===== src/rtl/rr_arb_mux_pkg.sv =====
// Shared types and helpers for the round-robin arbitrating mux.
package rr_arb_mux_pkg;

  typedef enum logic {
    ARB  = 1'b0,
    HOLD = 1'b1
  } state_e;

  function automatic int idx_width(input int n);
    return (n <= 2) ? 1 : $clog2(n);
  endfunction

endpackage


===== src/rtl/rr_arb_mux_arbiter.sv =====
// Combinational round-robin arbiter: double-width masked priority encode,
// so the lowest request strictly above last_ptr wins, else the lowest overall.
module rr_arbiter
  import rr_arb_mux_pkg::*;
#(
  parameter  int Num_Ch    = 4,
  localparam int Idx_Width = idx_width(Num_Ch)
) (
  input  logic [Num_Ch-1:0]    req_i,
  input  logic [Idx_Width-1:0] last_ptr_i,
  output logic [Num_Ch-1:0]    gnt_o,
  output logic [Idx_Width-1:0] gnt_idx_o,
  output logic                 any_o
);

  logic [Num_Ch-1:0]   mask;
  logic [2*Num_Ch-1:0] dbl;

  always_comb begin
    for (int i = 0; i < Num_Ch; i++) mask[i] = (Idx_Width'(i) > last_ptr_i);
    // lower half holds requests above last_ptr, upper half is the wrapped copy
    dbl = {req_i, req_i & mask};
    gnt_idx_o = '0;
    for (int j = 2*Num_Ch-1; j >= 0; j--)
      if (dbl[j]) gnt_idx_o = Idx_Width'(j % Num_Ch);
    any_o = |req_i;
    gnt_o = any_o ? ({{(Num_Ch-1){1'b0}}, 1'b1} << gnt_idx_o) : '0;
  end

endmodule


===== src/rtl/rr_arb_mux.sv =====
// N:1 round-robin arbitrating mux with valid/ready handshake.
// Define RR_ARB_MUX_OUT_REG_EN to add a registered output stage (latency 1).
module rr_arb_mux
  import rr_arb_mux_pkg::*;
#(
  parameter  int Data_Width = 32,
  parameter  int Num_Ch     = 4,
  localparam int Idx_Width  = idx_width(Num_Ch)
) (
  input  logic                         clk_i,
  input  logic                         rst_i,
  input  logic [Num_Ch-1:0]            in_valid_i,
  input  logic [Num_Ch*Data_Width-1:0] in_data_i,
  output logic [Num_Ch-1:0]            in_ready_o,
  output logic                         out_valid_o,
  output logic [Data_Width-1:0]        out_data_o,
  output logic [Idx_Width-1:0]         out_ch_o,
  input  logic                         out_ready_i
);

  state_e                 state_q, state_d;
  logic [Idx_Width-1:0]   last_ptr_q, last_ptr_d;
  logic [Idx_Width-1:0]   lock_idx_q, lock_idx_d;

  logic [Num_Ch-1:0]      arb_gnt;
  logic [Idx_Width-1:0]   arb_idx;
  logic                   arb_any;

  logic [Num_Ch-1:0]      grant_oh;
  logic [Idx_Width-1:0]   grant_idx;
  logic                   sel_valid;
  logic [Data_Width-1:0]  sel_data;
  logic                   xfer;

  rr_arbiter #(.Num_Ch(Num_Ch)) u_arb (
    .req_i      (in_valid_i),
    .last_ptr_i (last_ptr_q),
    .gnt_o      (arb_gnt),
    .gnt_idx_o  (arb_idx),
    .any_o      (arb_any)
  );

  // state register
  always_ff @(posedge clk_i) begin
    if (rst_i) begin
      state_q    <= ARB;
      last_ptr_q <= Idx_Width'(Num_Ch-1);
      lock_idx_q <= '0;
    end else begin
      state_q    <= state_d;
      last_ptr_q <= last_ptr_d;
      lock_idx_q <= lock_idx_d;
    end
  end

  // output/grant comb: HOLD pins the grant to the latched index
  always_comb begin
    if (state_q == HOLD) begin
      grant_idx = lock_idx_q;
      grant_oh  = {{(Num_Ch-1){1'b0}}, 1'b1} << lock_idx_q;
      sel_valid = 1'b1;
    end else begin
      grant_idx = arb_idx;
      grant_oh  = arb_gnt;
      sel_valid = arb_any;
    end
    sel_data = '0;
    for (int i = 0; i < Num_Ch; i++)
      if (sel_valid && grant_idx == Idx_Width'(i)) sel_data = in_data_i[i*Data_Width +: Data_Width];
  end

`ifdef RR_ARB_MUX_OUT_REG_EN
  logic                  out_valid_q;
  logic [Data_Width-1:0] out_data_q;
  logic [Idx_Width-1:0]  out_ch_q;
  logic                  load;

  assign load        = !out_valid_q || out_ready_i;
  assign in_ready_o  = grant_oh & {Num_Ch{load}};
  assign xfer        = sel_valid && load;
  assign out_valid_o = out_valid_q;
  assign out_data_o  = out_data_q;
  assign out_ch_o    = out_ch_q;

  always_ff @(posedge clk_i) begin
    if (rst_i) begin
      out_valid_q <= 1'b0;
      out_data_q  <= '0;
      out_ch_q    <= '0;
    end else if (load) begin
      out_valid_q <= sel_valid;
      out_data_q  <= sel_data;
      out_ch_q    <= sel_valid ? grant_idx : '0;
    end
  end

  // the output register absorbs back-pressure, so the arbiter never holds
  always_comb begin
    state_d    = ARB;
    lock_idx_d = lock_idx_q;
    last_ptr_d = xfer ? grant_idx : last_ptr_q;
  end
`else
  assign in_ready_o  = grant_oh & {Num_Ch{out_ready_i}};
  assign xfer        = sel_valid && out_ready_i;
  assign out_valid_o = sel_valid;
  assign out_data_o  = sel_data;
  assign out_ch_o    = sel_valid ? grant_idx : '0;

  // next-state comb
  always_comb begin
    state_d    = state_q;
    lock_idx_d = lock_idx_q;
    last_ptr_d = xfer ? grant_idx : last_ptr_q;
    case (state_q)
      ARB: if (sel_valid && !out_ready_i) begin
        state_d    = HOLD;
        lock_idx_d = grant_idx;
      end
      HOLD: if (out_ready_i) state_d = ARB;
      default: state_d = ARB;
    endcase
  end
`endif

endmodule

===== config.mk =====
export PLATFORM = asap7
export DESIGN_NAME = rr_arb_mux
export DESIGN_NICKNAME = d
export VERILOG_FILES = /design/src/rtl/rr_arb_mux_pkg.sv /design/src/rtl/rr_arb_mux_arbiter.sv /design/src/rtl/rr_arb_mux.sv
export SDC_FILE = /design/constraint.sdc
export NUM_CORES = 1
export LEC_CHECK = 0
export ABC_CLOCK_PERIOD_IN_PS = 520
export BUFFER_PORTS_ARGS = -buffer_cell BUFx4_ASAP7_75t_R
export CAP_MARGIN = 20
export CORE_MARGIN = 1
export CORE_UTILIZATION = 36
export CORNER = WC
export DETAILED_ROUTE_END_ITERATION = 8
export GPL_ROUTABILITY_DRIVEN = 0
export HOLD_SLACK_MARGIN = 15.0
export PLACE_DENSITY = 0.82
export SLEW_MARGIN = 20
export SYNTH_ARGS = -nofsm -noshare
export SYNTH_HDL_FRONTEND = slang
export SYNTH_SLANG_ARGS = --single-unit

===== constraint.sdc =====
# times in ps, capacitances in fF
create_clock -name clk_i -period 520 [get_ports clk_i]
set_input_delay 26 -clock clk_i [delete_from_list [all_inputs] [get_ports clk_i]]
set_output_delay 26 -clock clk_i [all_outputs]
set_load 1 [all_outputs]

# Word-level counts from Yosys, hierarchy flattened
# Index checks and enable logic that the tools add are counted.
# W data, S select, Z words.
# classes
n_eq_ne,3
order_cmp,3
n_reduce_logical,10
shifts,2
bitwise_logic,3
mux,20
# op_table
cell,n
$mux W32,4
$mux W2,10
$and A4 B4 Y4,2
$mux W4,2
$shl A1 B2 Y4 const A,2
$logic_and A1 B1 Y1,6
$eq A2 B2 Y1 const B,2
$gt A2 B2 Y1 const A,2
$reduce_or A4 Y1,1
$mux W1,3
$eq A2 B1 Y1 const B,1
$gt A1 B2 Y1 const A,1
$logic_not A2 Y1,1
$pmux W1 S2,1
$reduce_and A2 Y1,1
$logic_not A1 Y1,1
$not A1 Y1,1
# word_totals
register_bits,5
output_inout_bits,39
elab_cells,44
in_bits,135

# Longest topological paths before layout
# Gate-level depths: netlist of run 1.
# logic_depth
depth_word,15
depth_mapped,8
ltp_nobuf,7

# Hierarchy
# From an unflattened synthesis of run 1, not the netlist that was laid out.
# unflattened
hier_cells,193
hier_area_um2,20.791
# modules_own_cells
mod,area_each_um2,instances,cells_per_inst
rr_arb_mux,17.583,1,160
rr_arbiter,3.208,1,33

# Worst setup path after synthesis of run 1
# Ideal clock, no wire load.
# synth_path
path_kind,register to output
from,register last_ptr_q[1]
to,output port out_data_o[20]
t_required_ps,494.0
arrival_time_ps,393.8
path_buffers,1
stages_incl_launch_ff,8
slack_ps,100.2
path_cell_list,DFFHQNx1 INVx1 AOI22x1 OA211x2 OA21x2 BUFx2 AO32x1 OR2x2
# synth_between
elab_chain_cells,13
word_cells_on_any_way,21
cone_classes,order compare: 3; eq/ne: 3; mux: 9; bitwise: 1; reduce/logical: 5
# synth_lines
item,line_no,rtl
start: declaration,rr_arb_mux.sv:22,"logic [Idx_Width-1:0] last_ptr_q, last_ptr_d;"
start signal: assignment,rr_arb_mux.sv:47,last_ptr_q <= Idx_Width'(Num_Ch-1);
start signal: assignment,rr_arb_mux.sv:51,last_ptr_q <= last_ptr_d;
$gt A2 B2 Y1,rr_arb_mux_arbiter.sv:20,for (int i = 0; i < Num_Ch; i++) mask[i] = (Idx_Width'(i) > last_ptr_i);
$and A4 B4 Y4 (*),rr_arb_mux_arbiter.sv:22,"dbl = {req_i, req_i & mask};"
$mux W2 (2 in series),rr_arb_mux_arbiter.sv:25,if (dbl[j]) gnt_idx_o = Idx_Width'(j % Num_Ch);
$mux W2 (*) (2 in series),rr_arb_mux_arbiter.sv:25,
$mux W2 (*),rr_arb_mux.sv:58,if (state_q == HOLD) begin
$logic_not A2 Y1,rr_arb_mux.sv:69,if (sel_valid && grant_idx == Idx_Width'(i)) sel_data = in_data_i[i*Data_Width +: Data_Width];
$logic_and A1 B1 Y1,rr_arb_mux.sv:69,
$mux W32 (3 in series),rr_arb_mux.sv:69,
$mux W32 (*),rr_arb_mux.sv:69,
end: declaration,rr_arb_mux.sv:16,"output logic [Data_Width-1:0] out_data_o,"
# Every way passes the cells marked *; elsewhere a longest branch is shown, timed or not.

# Final worst setup path of run 1
# layout_path
from,register last_ptr_q[1]
to,output port out_data_o[19]
# The elaborated chain is that of the path after synthesis.

==> metrics.md, run 1 <==
| Metric | Value |
|---|---|
| Failing checks | `setup timing` |
| Hold Path Depth | `3` |
| Adder-cell area share of the yosys netlist | `0%` |
| DRT iter0 DRCs | `45` |
| Slew Viols, Final | `0` |
| Fin crit share | `102%` |
| Hold Crit Start | `rst_i` |
| IO Pins | `174` |
| WP data arrival | `502 ps` |
| VDD IR-drop max | `0.844 mV` |
| Net Sw Frac | `31.6%` |
| Worst-Margin Slew | `100 ps` |
| Mapped cell area | `19.1 um^2` |
| Ys Warns | `1` |
| Mapped Cells | `173` |
| Yosys cell types | `26` |
| Share of layout cells above drive strength 1 | `70.8%` |
| Most frequent CP cell | `OA211x2` |
| Cell Int Power | `0.0864 mW` |
| Slowest stage delay, CP | `92 ps` |
| CP delay by family, top | `compound AO/OA/AOI/OAI gates` |
| Clock sink count | `5` |
| Crit-path cells | `BUFx3, NAND3x2, OA211x2, NAND2x2, OA211x2, AO32x1, OR2x2, BUFx4` |
| Slowest-stage cell, CP | `DFFHQNx1` |
| Worst-case reg-to-reg path depth | `6` |
| CP required | `494 ps` |
| Clk buf depth | `2` |
| Critical Path Fanout Max | `8` |
| Worst Hold Endpoint | `state_q$_SDFF_PP0_` |
| Kind of launch point of the worst setup path | `flop` |
| NetSw | `0.0402 mW` |
| Clock tree from TritonCTS | `done` |
| Worst Setup End Kind | `primary output` |
| Fillers | `304` |
| GR Util M4 | `6.89%` |
| Status | `finished, violations left` |
| GR peak layer | `M2` |
| Synth Flop Type | `DFFHQNx1` |
| Worst R2R End | `last_ptr_q[1]$_SDFFE_PP1P_` |
| M3 Use GR | `24.2%` |
| Compound-Gate Fraction of Synth Area | `53.0%` |
| Min-delay worst type | `in2reg` |
| Via count | `2819` |
| Die height | `9.29 um` |
| Total gr overflow | `0` |
| Final worst slack | `-8.37 ps` |
| Number of CTS-inserted buffers | `3` |
| DRC | `0` |
| Routed length per instance | `2.42 um` |
| CP Buf/Inv Count | `2` |
| Commonest non-fill, non-tap cell in the layout | `BUFx4` |
| Leakage | `527 nW` |
| Mapped Avg Cell Area | `0.111 um^2` |
| Asr flop ratio synth | `0%` |
| Clk pin slew, worst setup/hold paths | `19 ps` |
| Most frequent cells in the layout | `BUFx4, OR2x2, AO32x1, AO22x1, BUFx6f` |
| Fin nets | `482` |
| R2R Setup Slk | `171 ps` |
| Skew final | `2.48 ps` |
| Reg power frac | `8.5%` |
| Flops & latches, synth | `5` |
| First-pass GRT wire length | `1440 um` |
| Fin. Hold Viols | `0` |
| Max capacitance violation total | `0` |
| Clock root cell | `BUFx2` |
| GRT Total Usage | `13.3%` |
| Final setup violation count | `14` |
| RSZ-0062 raised after global routing | `yes` |
| Final Critical Period | `528 ps` |
| Initial Utilization | `37.7%` |
| Port bufs | `173` |
| Final Util | `77.2%` |
| Simple-gate share of the synthesized area | `27.6%` |
| Max_slew headroom | `68.7%` |
| Core Footprint | `50.8 um^2` |
| Largest net degree at the start of global routing | `19` |
| Synth Net Count | `308` |
| Vias in the first global route | `2701` |
| Xor and xnor fraction of the mapped netlist area | `0%` |
| GR Util M2 | `28.0%` |
| Crit Path Class | `reg2out` |
| Max Freq | `1890 MHz` |
| DRT antenna net count | `0` |
| Largest family of logic cells by synthesized area | `compound AO/OA/AOI/OAI gates` |
| Combinational cell fraction of total power | `83.8%` |
| CTS Hold Bufs | `0` |
| Clk Latency, worst-skew pair | `53 ps` |
| Worst R2R Start | `last_ptr_q[1]$_SDFFE_PP1P_` |
| Rows | `26` |
| Area grow syn2layout | `105%` |
| Diodes inserted | `0` |
| Die X | `9.29 um` |
| Hpwl dp | `697 um` |
| Die ar. | `86.3 um^2` |
| CTS H-Tree Depth | `1` |
| Sequential fraction of the synthesis area | `7.62%` |
| Clock Power Share | `7.7%` |
| Final Hold Slack | `17.4 ps` |
| TritonRoute pass-1 iters | `4` |
| Post-Route WL | `963 um` |
| PD cells | `3240 nW/um^2` |
| Vias per cell | `7.08` |
[worst max path at each step]
stage | from | endpoint | cells after the start | slack, ps
3_5_place_dp | last_ptr_q[0]$_SDFFE_PP1P_ | out_data_o[9] | 7 | 23
4_1_cts | last_ptr_q[1]$_SDFFE_PP1P_ | out_data_o[27] | 8 | 0.5
2_1_floorplan | last_ptr_q[1]$_SDFFE_PP1P_ | out_data_o[20] | 7 | 100
6_report | last_ptr_q[1]$_SDFFE_PP1P_ | out_data_o[19] | 8 | -8
5_1_grt | last_ptr_q[1]$_SDFFE_PP1P_ | out_data_o[30] | 9 | -24
3_3_place_gp | last_ptr_q[0]$_SDFFE_PP1P_ | out_data_o[17] | 7 | 24
[area by class of cell]
cell class	instances	area (um^2)	share of cell area (%)
multi-input combinational	147	16.3	41.5
clock buffer	4	0.292	0.743
sequential	5	1.46	3.72
inverter	9	0.423	1.08
timing repair buffer	181	19.2	49.1
tap	52	1.52	3.86
[routing by layer]
metal  part of all wire [%]  vias up  routed length, um
M2                       32     1379                306
M3                       41      304                397
M1                        -     1047                  -
M5                      9.0        0                 87
M4                       18       89                171
M6                        0        0                  0
M7                        0        -                  0
[sequential cells by signal (all words and copies together), names as in the netlist]
name and count:
lock_idx_q 2, state_q 1, last_ptr_q 2
[cell usage after synthesis (3+ instances only)]
| cell type | count | area share, % |
|---|---|---|
| NOR2x1 | 5 | 2.3 |
| NAND2x1 | 4 | 1.8 |
| DFFHQNx1 | 5 | 7.6 |
| BUFx6f | 3 | 2.3 |
| BUFx2 | 12 | 4.6 |
| AO32x1 | 32 | 19 |
| INVx1 | 8 | 1.8 |
| AO22x1 | 32 | 22 |
| BUFx3 | 3 | 1.4 |
| AND2x2 | 4 | 1.8 |
| OR2x2 | 34 | 16 |
| AO21x1 | 7 | 3.2 |
| OA211x2 | 5 | 3.0 |
| OA21x2 | 4 | 2.1 |
[metrics by stage]
stage	setup TNS [ps]	area (um^2)	setup slack (ps)	cells	total power [mW]
2_1_floorplan	0	19.1	100	173	0.0601
3_3_place_gp	0	36.8	24.4	383	0.105
3_5_place_dp	0	36.8	22.7	383	0.106
4_1_cts	0	38.7	0.521	397	0.123
5_1_grt	-445	39.2	-23.9	398	0.131
6_report	-57.9	39.2	-8.37	398	0.127
[power groups by stage]
stage                     combinational, mW  sequential (mW)  clock [mW]
final                                 0.107           0.0108     0.00973
after floorplan                      0.0490           0.0110           0
after global placement               0.0942           0.0111           0
after CTS                             0.102           0.0109     0.00975
after global routing                  0.110           0.0109      0.0103
after detailed placement             0.0949           0.0111           0
[cell families (layout without fill, tap and decap cells)]
kind of cell,after synthesis,count (layout)
AO/OA/AOI/OAI,85,92
buffers and inverters,28,194
AND/OR/NAND/NOR,55,55
flip-flops,5,5
[tightest hold or removal path, delay by kind of cell]
kind                   cells  cell delay (ps)
buffers and inverters      2               40
AND/OR/NAND/NOR            1               23
[what timing repair did]
| action | 4_1_cts | 5_1_grt |
|---|---|---|
| cloned | 8 | 0 |
| resized for setup | 23 | 20 |
| setup buffers | 2 | 1 |
| endpoints found under the setup margin | 32 | 32 |
| pin swaps | 11 | 19 |
(Power assumes the default switching activity.)
==> run 2: changes to the inputs <==
- CORE_ASPECT_RATIO: default -> 0.75
==> run 2 against run 1 <==
Effect of this change: the flow still finishes with violations (setup timing); setup slack improved by 7.2 ps; die area grew 0.35%; via count fell by 1.2%; global-route usage fell by 0.82 points; highest routed layer unchanged.
==> metrics.md, run 2 (synthesis gave the netlist of run 1 again) <==
| Metric | Value |
|---|---|
| Clk buf depth | `2 (unchanged)` |
| Skew final | `2.25 ps (-0.231 ps)` |
| Slowest-stage cell, CP | `DFFHQNx1` |
| IO Pins | `174 (unchanged)` |
| Final Util | `75.2% (-2.1 points)` |
| Reg power frac | `8.9% (+0.4 points)` |
| Number of CTS-inserted buffers | `3 (unchanged)` |
| CTS H-Tree Depth | `1 (unchanged)` |
| Clock root cell | `BUFx2` |
| Multi-input gate area | `16.6 um^2 (+2.0%)` |
| Hpwl dp | `675 um (-3.2%)` |
| Initial Utilization | `36.8% (-0.86 points)` |
| TritonRoute pass-1 iters | `4 (unchanged)` |
| FF+latch area | `1.46 um^2 (unchanged)` |
| CP endpoint | `out_data_o[20]` |
| Clock tree from TritonCTS | `done` |
| Worst-Margin Slew | `105 ps (+4.21 ps)` |
| Die height | `8.32 um (-11%)` |
| Commonest non-fill, non-tap cell in the layout | `BUFx4` |
| WP data arrival | `495 ps (-7 ps)` |
| Rows | `23 (-12%)` |
| Via count | `2785 (-1.2%)` |
| DRT antenna net count | `0 (unchanged)` |
| Final setup violation count | `1 (-13)` |
| Max Freq | `1920 MHz (+1.4%)` |
| Clock Power Share | `7.7% (about the same)` |
| Cell Int Power | `0.0834 mW (-3.5%)` |
| Critical Path Source | `last_ptr_q[0]$_SDFFE_PP1P_` |
| Final Hold Slack | `17.0 ps (-0.364 ps)` |
| Non-Filler Instances | `398 (unchanged)` |
| VDD IR-drop max | `1.33 mV (+58%)` |
| Combinational cell fraction of total power | `83.4% (-0.4 points)` |
| Diodes inserted | `0 (unchanged)` |
| CTS Hold Bufs | `0 (unchanged)` |
| Design Area, Final | `39.1 um^2 (-0.41%)` |
| Worst R2R Start | `last_ptr_q[1]$_SDFFE_PP1P_` |
| Worst-case reg-to-reg path depth | `7 (+1)` |
| Net Sw Frac | `32.1% (+0.50 points)` |
| Max_slew headroom | `67.3% (-1.3 points)` |
| Min-delay worst type | `in2reg` |
| Total gr overflow | `0 (unchanged)` |
| Routed length per instance | `2.41 um (-0.21%)` |
| Worst Setup End Kind | `primary output` |
| Fillers | `306 (+0.66%)` |
| Final worst slack | `-1.20 ps (+7.17 ps)` |
| Share of layout cells above drive strength 1 | `71.3% (+0.50 points)` |
| Fin. Hold Viols | `0 (unchanged)` |
| Post-route setup TNS | `-1.20 ps (+56.7 ps)` |
| Most frequent CP cell | `OA211x2` |
| Leakage | `520 nW (-1.4%)` |
| Most frequent cells in the layout | `BUFx4, OR2x2, AO32x1, AO22x1, BUFx4f` |
| Pwr Total | `0.124 mW (-2.7%)` |
| Hold Crit Start | `rst_i` |
| DRC | `0 (unchanged)` |
| Crit Path Class | `reg2out` |
| Fin crit share | `100% (-1.4 points)` |
| Vias per cell | `7.00 (-1.2%)` |
| Failing checks | `setup timing` |
| R2R Setup Slk | `130 ps (-41 ps)` |
| Regs by FF count | `last_ptr_q: 2 flops, lock_idx_q: 2 flops, state_q: 1 flops` |
| RSZ-0062 raised after global routing | `yes` |
| CP required | `494 ps (about the same)` |
| Largest net degree at the start of global routing | `26 (+7)` |
| Slew Viols, Final | `0 (unchanged)` |
| Clk pin slew, worst setup/hold paths | `18 ps (about the same)` |
| Crit-path cells | `NAND3x2, OA211x2, NAND2x2, OA211x2, AO32x1, OR2x2, BUFx4` |
| Vias in the first global route | `2591 (-4.1%)` |
| Critical Path Fanout Max | `8 (unchanged)` |
| Post-Route WL | `961 um (-0.21%)` |
| Place WS | `19.8 ps (-2.87 ps)` |
| Placement Cell Area | `36.7 um^2 (-0.44%)` |
| NetSw | `0.0397 mW (-1.2%)` |
| Die ar. | `86.6 um^2 (+0.35%)` |
| Status | `finished, violations left` |
| Max capacitance violation total | `0 (unchanged)` |
| Core Footprint | `52.0 um^2 (+2.3%)` |
| Worst R2R End | `last_ptr_q[0]$_SDFFE_PP1P_` |
| Clk Latency, worst-skew pair | `52 ps (about the same)` |
| Die X | `10.4 um (+12%)` |
| PD cells | `3160 nW/um^2 (-2.3%)` |
| Final Critical Period | `521 ps (-7.17 ps)` |
| Area grow syn2layout | `104%` |
| Kind of launch point of the worst setup path | `flop` |
| DRT iter0 DRCs | `60 (+33%)` |
| Placed cells | `378 (-1.3%)` |
| First-pass GRT wire length | `1360 um (-5.5%)` |
| GRT Total Usage | `12.5% (-0.82 points)` |
| Clock sink count | `5 (unchanged)` |
| Slowest stage delay, CP | `106 ps (+14 ps)` |
| Port bufs | `173 (unchanged)` |
| Fin nets | `488 (+1.2%)` |
==> run 2: final cells by class <==
type                       instances  share of cell area (%)
inverter                           9                    1.08
timing repair buffer             184                    48.5
tap                               46                    3.43
multi-input combinational        150                    42.5
sequential                         5                    3.73
clock buffer                       4                   0.746
==> run 2: worst max-delay path, delay by kind of cell (launching register included) <==
| family | cells | cell delay (ps) |
|---|---|---|
| compound gates | 3 | 189 |
| buf+inv | 1 | 39 |
| flops | 1 | 106 |
| simple gates | 3 | 106 |
==> run 2: power by group through the flow <==
stage	clock network [mW]	registers [mW]	logic [mW]
final	0.00958	0.0110	0.103
after global routing	0.0102	0.0110	0.107
after CTS	0.00969	0.0109	0.0992
after detailed placement	0	0.0111	0.0946
after global placement	0	0.0111	0.0942
after floorplan	0	0.0110	0.0490
==> run 2: worst min-delay path by stage <==
| stage | end | slack (ps) | cells after the start |
|---|---|---|---|
| after floorplan | last_ptr_q[0]$_SDFFE_PP1P_ | 35 | 1 |
| after global placement | state_q$_SDFF_PP0_ | 74 | 3 |
| after detailed placement | state_q$_SDFF_PP0_ | 75 | 3 |
| after CTS | state_q$_SDFF_PP0_ | 17 | 3 |
| after global routing | state_q$_SDFF_PP0_ | 17 | 3 |
| final | state_q$_SDFF_PP0_ | 17 | 3 |
==> run 2: what timing repair did <==
| action | in CTS | in global routing |
|---|---|---|
| setup buffers | 2 | 4 |
| gates resized for setup | 6 | 19 |
| cloned | 7 | 3 |
| pin swaps | 4 | 33 |
| setup endpoints to repair | 32 | 32 |
==> run 2: routing by layer <==
metal  wire length (um)  GRT usage, %  vias up
M7                    0             0        -
M3                  383          21.7      320
M5                   85          5.68        0
M1                    -             -     1066
M2                  321          27.5     1312
M6                    0             0        0
M4                  170          6.73       87
==> run 3: changes to the inputs <==
- SKIP_CTS_REPAIR_TIMING: default -> 1
==> run 3 against run 2 <==
Effect of this change: the run still ends with setup timing unresolved; critical path depth is 1 higher; combinational power is essentially flat; sequential share of layout area hardly changed; non-clock buffer count rose by 2; first-iteration DRC count fell by 8.3%; critical path type unchanged; highest routed layer unchanged.
==> metrics.md, run 3 (synthesis gave the netlist of run 1 again) <==
| Metric | Value |
|---|---|
| Status | `finished, violations left` |
| Final worst slack | `-1.62 ps (-0.418 ps)` |
| Max_slew headroom | `65.4% (-1.9 points)` |
| GRT Total Usage | `10.9% (-1.6 points)` |
| Hpwl dp | `675 um (unchanged)` |
| First-pass GRT wire length | `1210 um (-11%)` |
| VDD IR-drop max | `1.31 mV (-1.9%)` |
| Via count | `2812 (+0.97%)` |
| Clk Latency, worst-skew pair | `52 ps (about the same)` |
| Diodes inserted | `0 (unchanged)` |
| Final setup violation count | `3 (+2)` |
| FF+latch area | `1.46 um^2 (unchanged)` |
| Final Util | `75.0% (-0.22 points)` |
| Critical Path Fanout Max | `25 (+17)` |
| M2 wire length | `322 um (+0.31%)` |
| Clk pin slew, worst setup/hold paths | `18 ps (about the same)` |
| Slowest stage delay, CP | `108 ps (about the same)` |
| Area grow syn2layout | `103%` |
| RSZ-0062 raised after global routing | `yes` |
| Vias in the first global route | `2411 (-6.9%)` |
| DRC | `0 (unchanged)` |
| Die X | `10.4 um (unchanged)` |
| Die ar. | `86.6 um^2 (unchanged)` |
| Slew Viols, Final | `0 (unchanged)` |
| Skew final | `2.23 ps (-0.0170 ps)` |
| Pwr Total | `0.123 mW (-0.56%)` |
| Cell Int Power | `0.0834 mW (about the same)` |
| Kind of launch point of the worst setup path | `flop` |
| Worst-Margin Slew | `111 ps (+6.11 ps)` |
| Clock Power Share | `7.8% (about the same)` |
| NetSw | `0.0390 mW (-1.8%)` |
| Fillers | `304 (-0.65%)` |
| Final Critical Period | `522 ps (+0.418 ps)` |
| Max Freq | `1920 MHz (about the same)` |
| Port bufs | `173 (unchanged)` |
| Crit Path Class | `reg2out` |
| Non-Filler Instances | `398 (unchanged)` |
| Die height | `8.32 um (unchanged)` |
| Clock root cell | `BUFx2` |
| Clock tree from TritonCTS | `done` |
| Min-delay worst type | `in2reg` |
| Number of CTS-inserted buffers | `3 (unchanged)` |
| M3 WL post-DR | `361 um (-5.7%)` |
| Clock sink count | `5 (unchanged)` |
| WL M4 | `157 um (-7.6%)` |
| Final Hold Slack | `17.3 ps (+0.237 ps)` |
| Total gr overflow | `0 (unchanged)` |
| Initial Utilization | `36.8% (unchanged)` |
| DRT antenna net count | `0 (unchanged)` |
| TritonRoute pass-1 iters | `3 (-1)` |
| Fin. Hold Viols | `0 (unchanged)` |
| Crit-path cells | `AO21x1, OA211x2, NAND2x2, OAI21x1, BUFx6f, AO22x1, OR2x2, BUFx4` |
| Most frequent cells in the layout | `BUFx4, OR2x2, AO32x1, AO22x1, BUFx4f` |
| DRT iter0 DRCs | `55 (-8.3%)` |
| Failing checks | `setup timing` |
| Fin crit share | `100% (about the same)` |
| PD cells | `3160 nW/um^2 (-0.27%)` |
| Core Footprint | `52.0 um^2 (unchanged)` |
| Clk buf depth | `2 (unchanged)` |
| Placed cells | `378 (unchanged)` |
| Leakage | `517 nW (-0.56%)` |
| Share of layout cells above drive strength 1 | `71.3% (unchanged)` |
| Place WS | `19.8 ps (unchanged)` |
| Combinational cell fraction of total power | `83.3% (about the same)` |
| Rows | `23 (unchanged)` |
| CTS H-Tree Depth | `1 (unchanged)` |
| WP data arrival | `496 ps (about the same)` |
| Reg power frac | `9.0% (about the same)` |
| IO Pins | `174 (unchanged)` |
| Routed length per instance | `2.32 um (-3.7%)` |
| Fin nets | `488 (unchanged)` |
| Regs by FF count | `last_ptr_q: 2 flops, lock_idx_q: 2 flops, state_q: 1 flops` |
| Largest net degree at the start of global routing | `34 (+31%)` |
| CP required | `494 ps (about the same)` |
| Slowest-stage cell, CP | `DFFHQNx1` |
| Post-Route WL | `925 um (-3.7%)` |
| Commonest non-fill, non-tap cell in the layout | `BUFx4` |
| Max capacitance violation total | `0 (unchanged)` |
| Net Sw Frac | `31.7% (-0.41 points)` |
| Multi-input gate area | `16.4 um^2 (-1.2%)` |
| Worst Setup End Kind | `primary output` |
| Vias per cell | `7.07 (+0.97%)` |
==> run 3: final timing paths <==
kind         depth (start not counted)  slack [ps]                        from                          to
max                                  8          -2  last_ptr_q[0]$_SDFFE_PP1P_              out_data_o[25]
min                                  3          17                       rst_i          state_q$_SDFF_PP0_
max reg2reg                          7         134  last_ptr_q[1]$_SDFFE_PP1P_  last_ptr_q[0]$_SDFFE_PP1P_
min reg2reg                          2         137  lock_idx_q[0]$_SDFFE_PP0P_  lock_idx_q[0]$_SDFFE_PP0P_
==> run 3: power by group through the flow <==
stage	clock network [mW]	logic, mW	registers [mW]
3_5_place_dp	0	0.0946	0.0111
3_3_place_gp	0	0.0942	0.0111
2_1_floorplan	0	0.0490	0.0110
4_1_cts	0.00969	0.0948	0.0109
6_report	0.00955	0.102	0.0110
5_1_grt	0.0102	0.106	0.0111
==> run 3: per-stage QoR <==
step	instance area (um^2)	setup TNS [ps]
global route	39.0	-194
detailed placement	36.7	0
CTS	37.0	-1167
finish	39.0	-3.68
global placement	36.7	0
floorplan	19.1	0
==> run 3: layout make-up <==
cell class / instances / share of cell area [%]
clock buffer: 4 / 0.749
inverter: 9 / 1.09
multi-input combinational: 148 / 42.1
sequential: 5 / 3.74
tap: 46 / 3.44
timing repair buffer: 186 / 48.8
==> run 3: worst max-delay path, delay by kind of cell (launching register included) <==
kind	cells	cell delay [ps]
DFF	1	108
buffers and inverters	2	80
and+or+nand+nor	2	69
AOI/OAI and AO/OA	4	179
==> run 3: per-layer routing <==
metal	vias up	GRT usage, %	part of all wire, %
M1	1062	-	-
M2	1355	24.3	35
M7	-	0	0
M3	309	18.1	39
M6	0	0	0
M5	0	4.97	9.0
M4	86	6.31	17
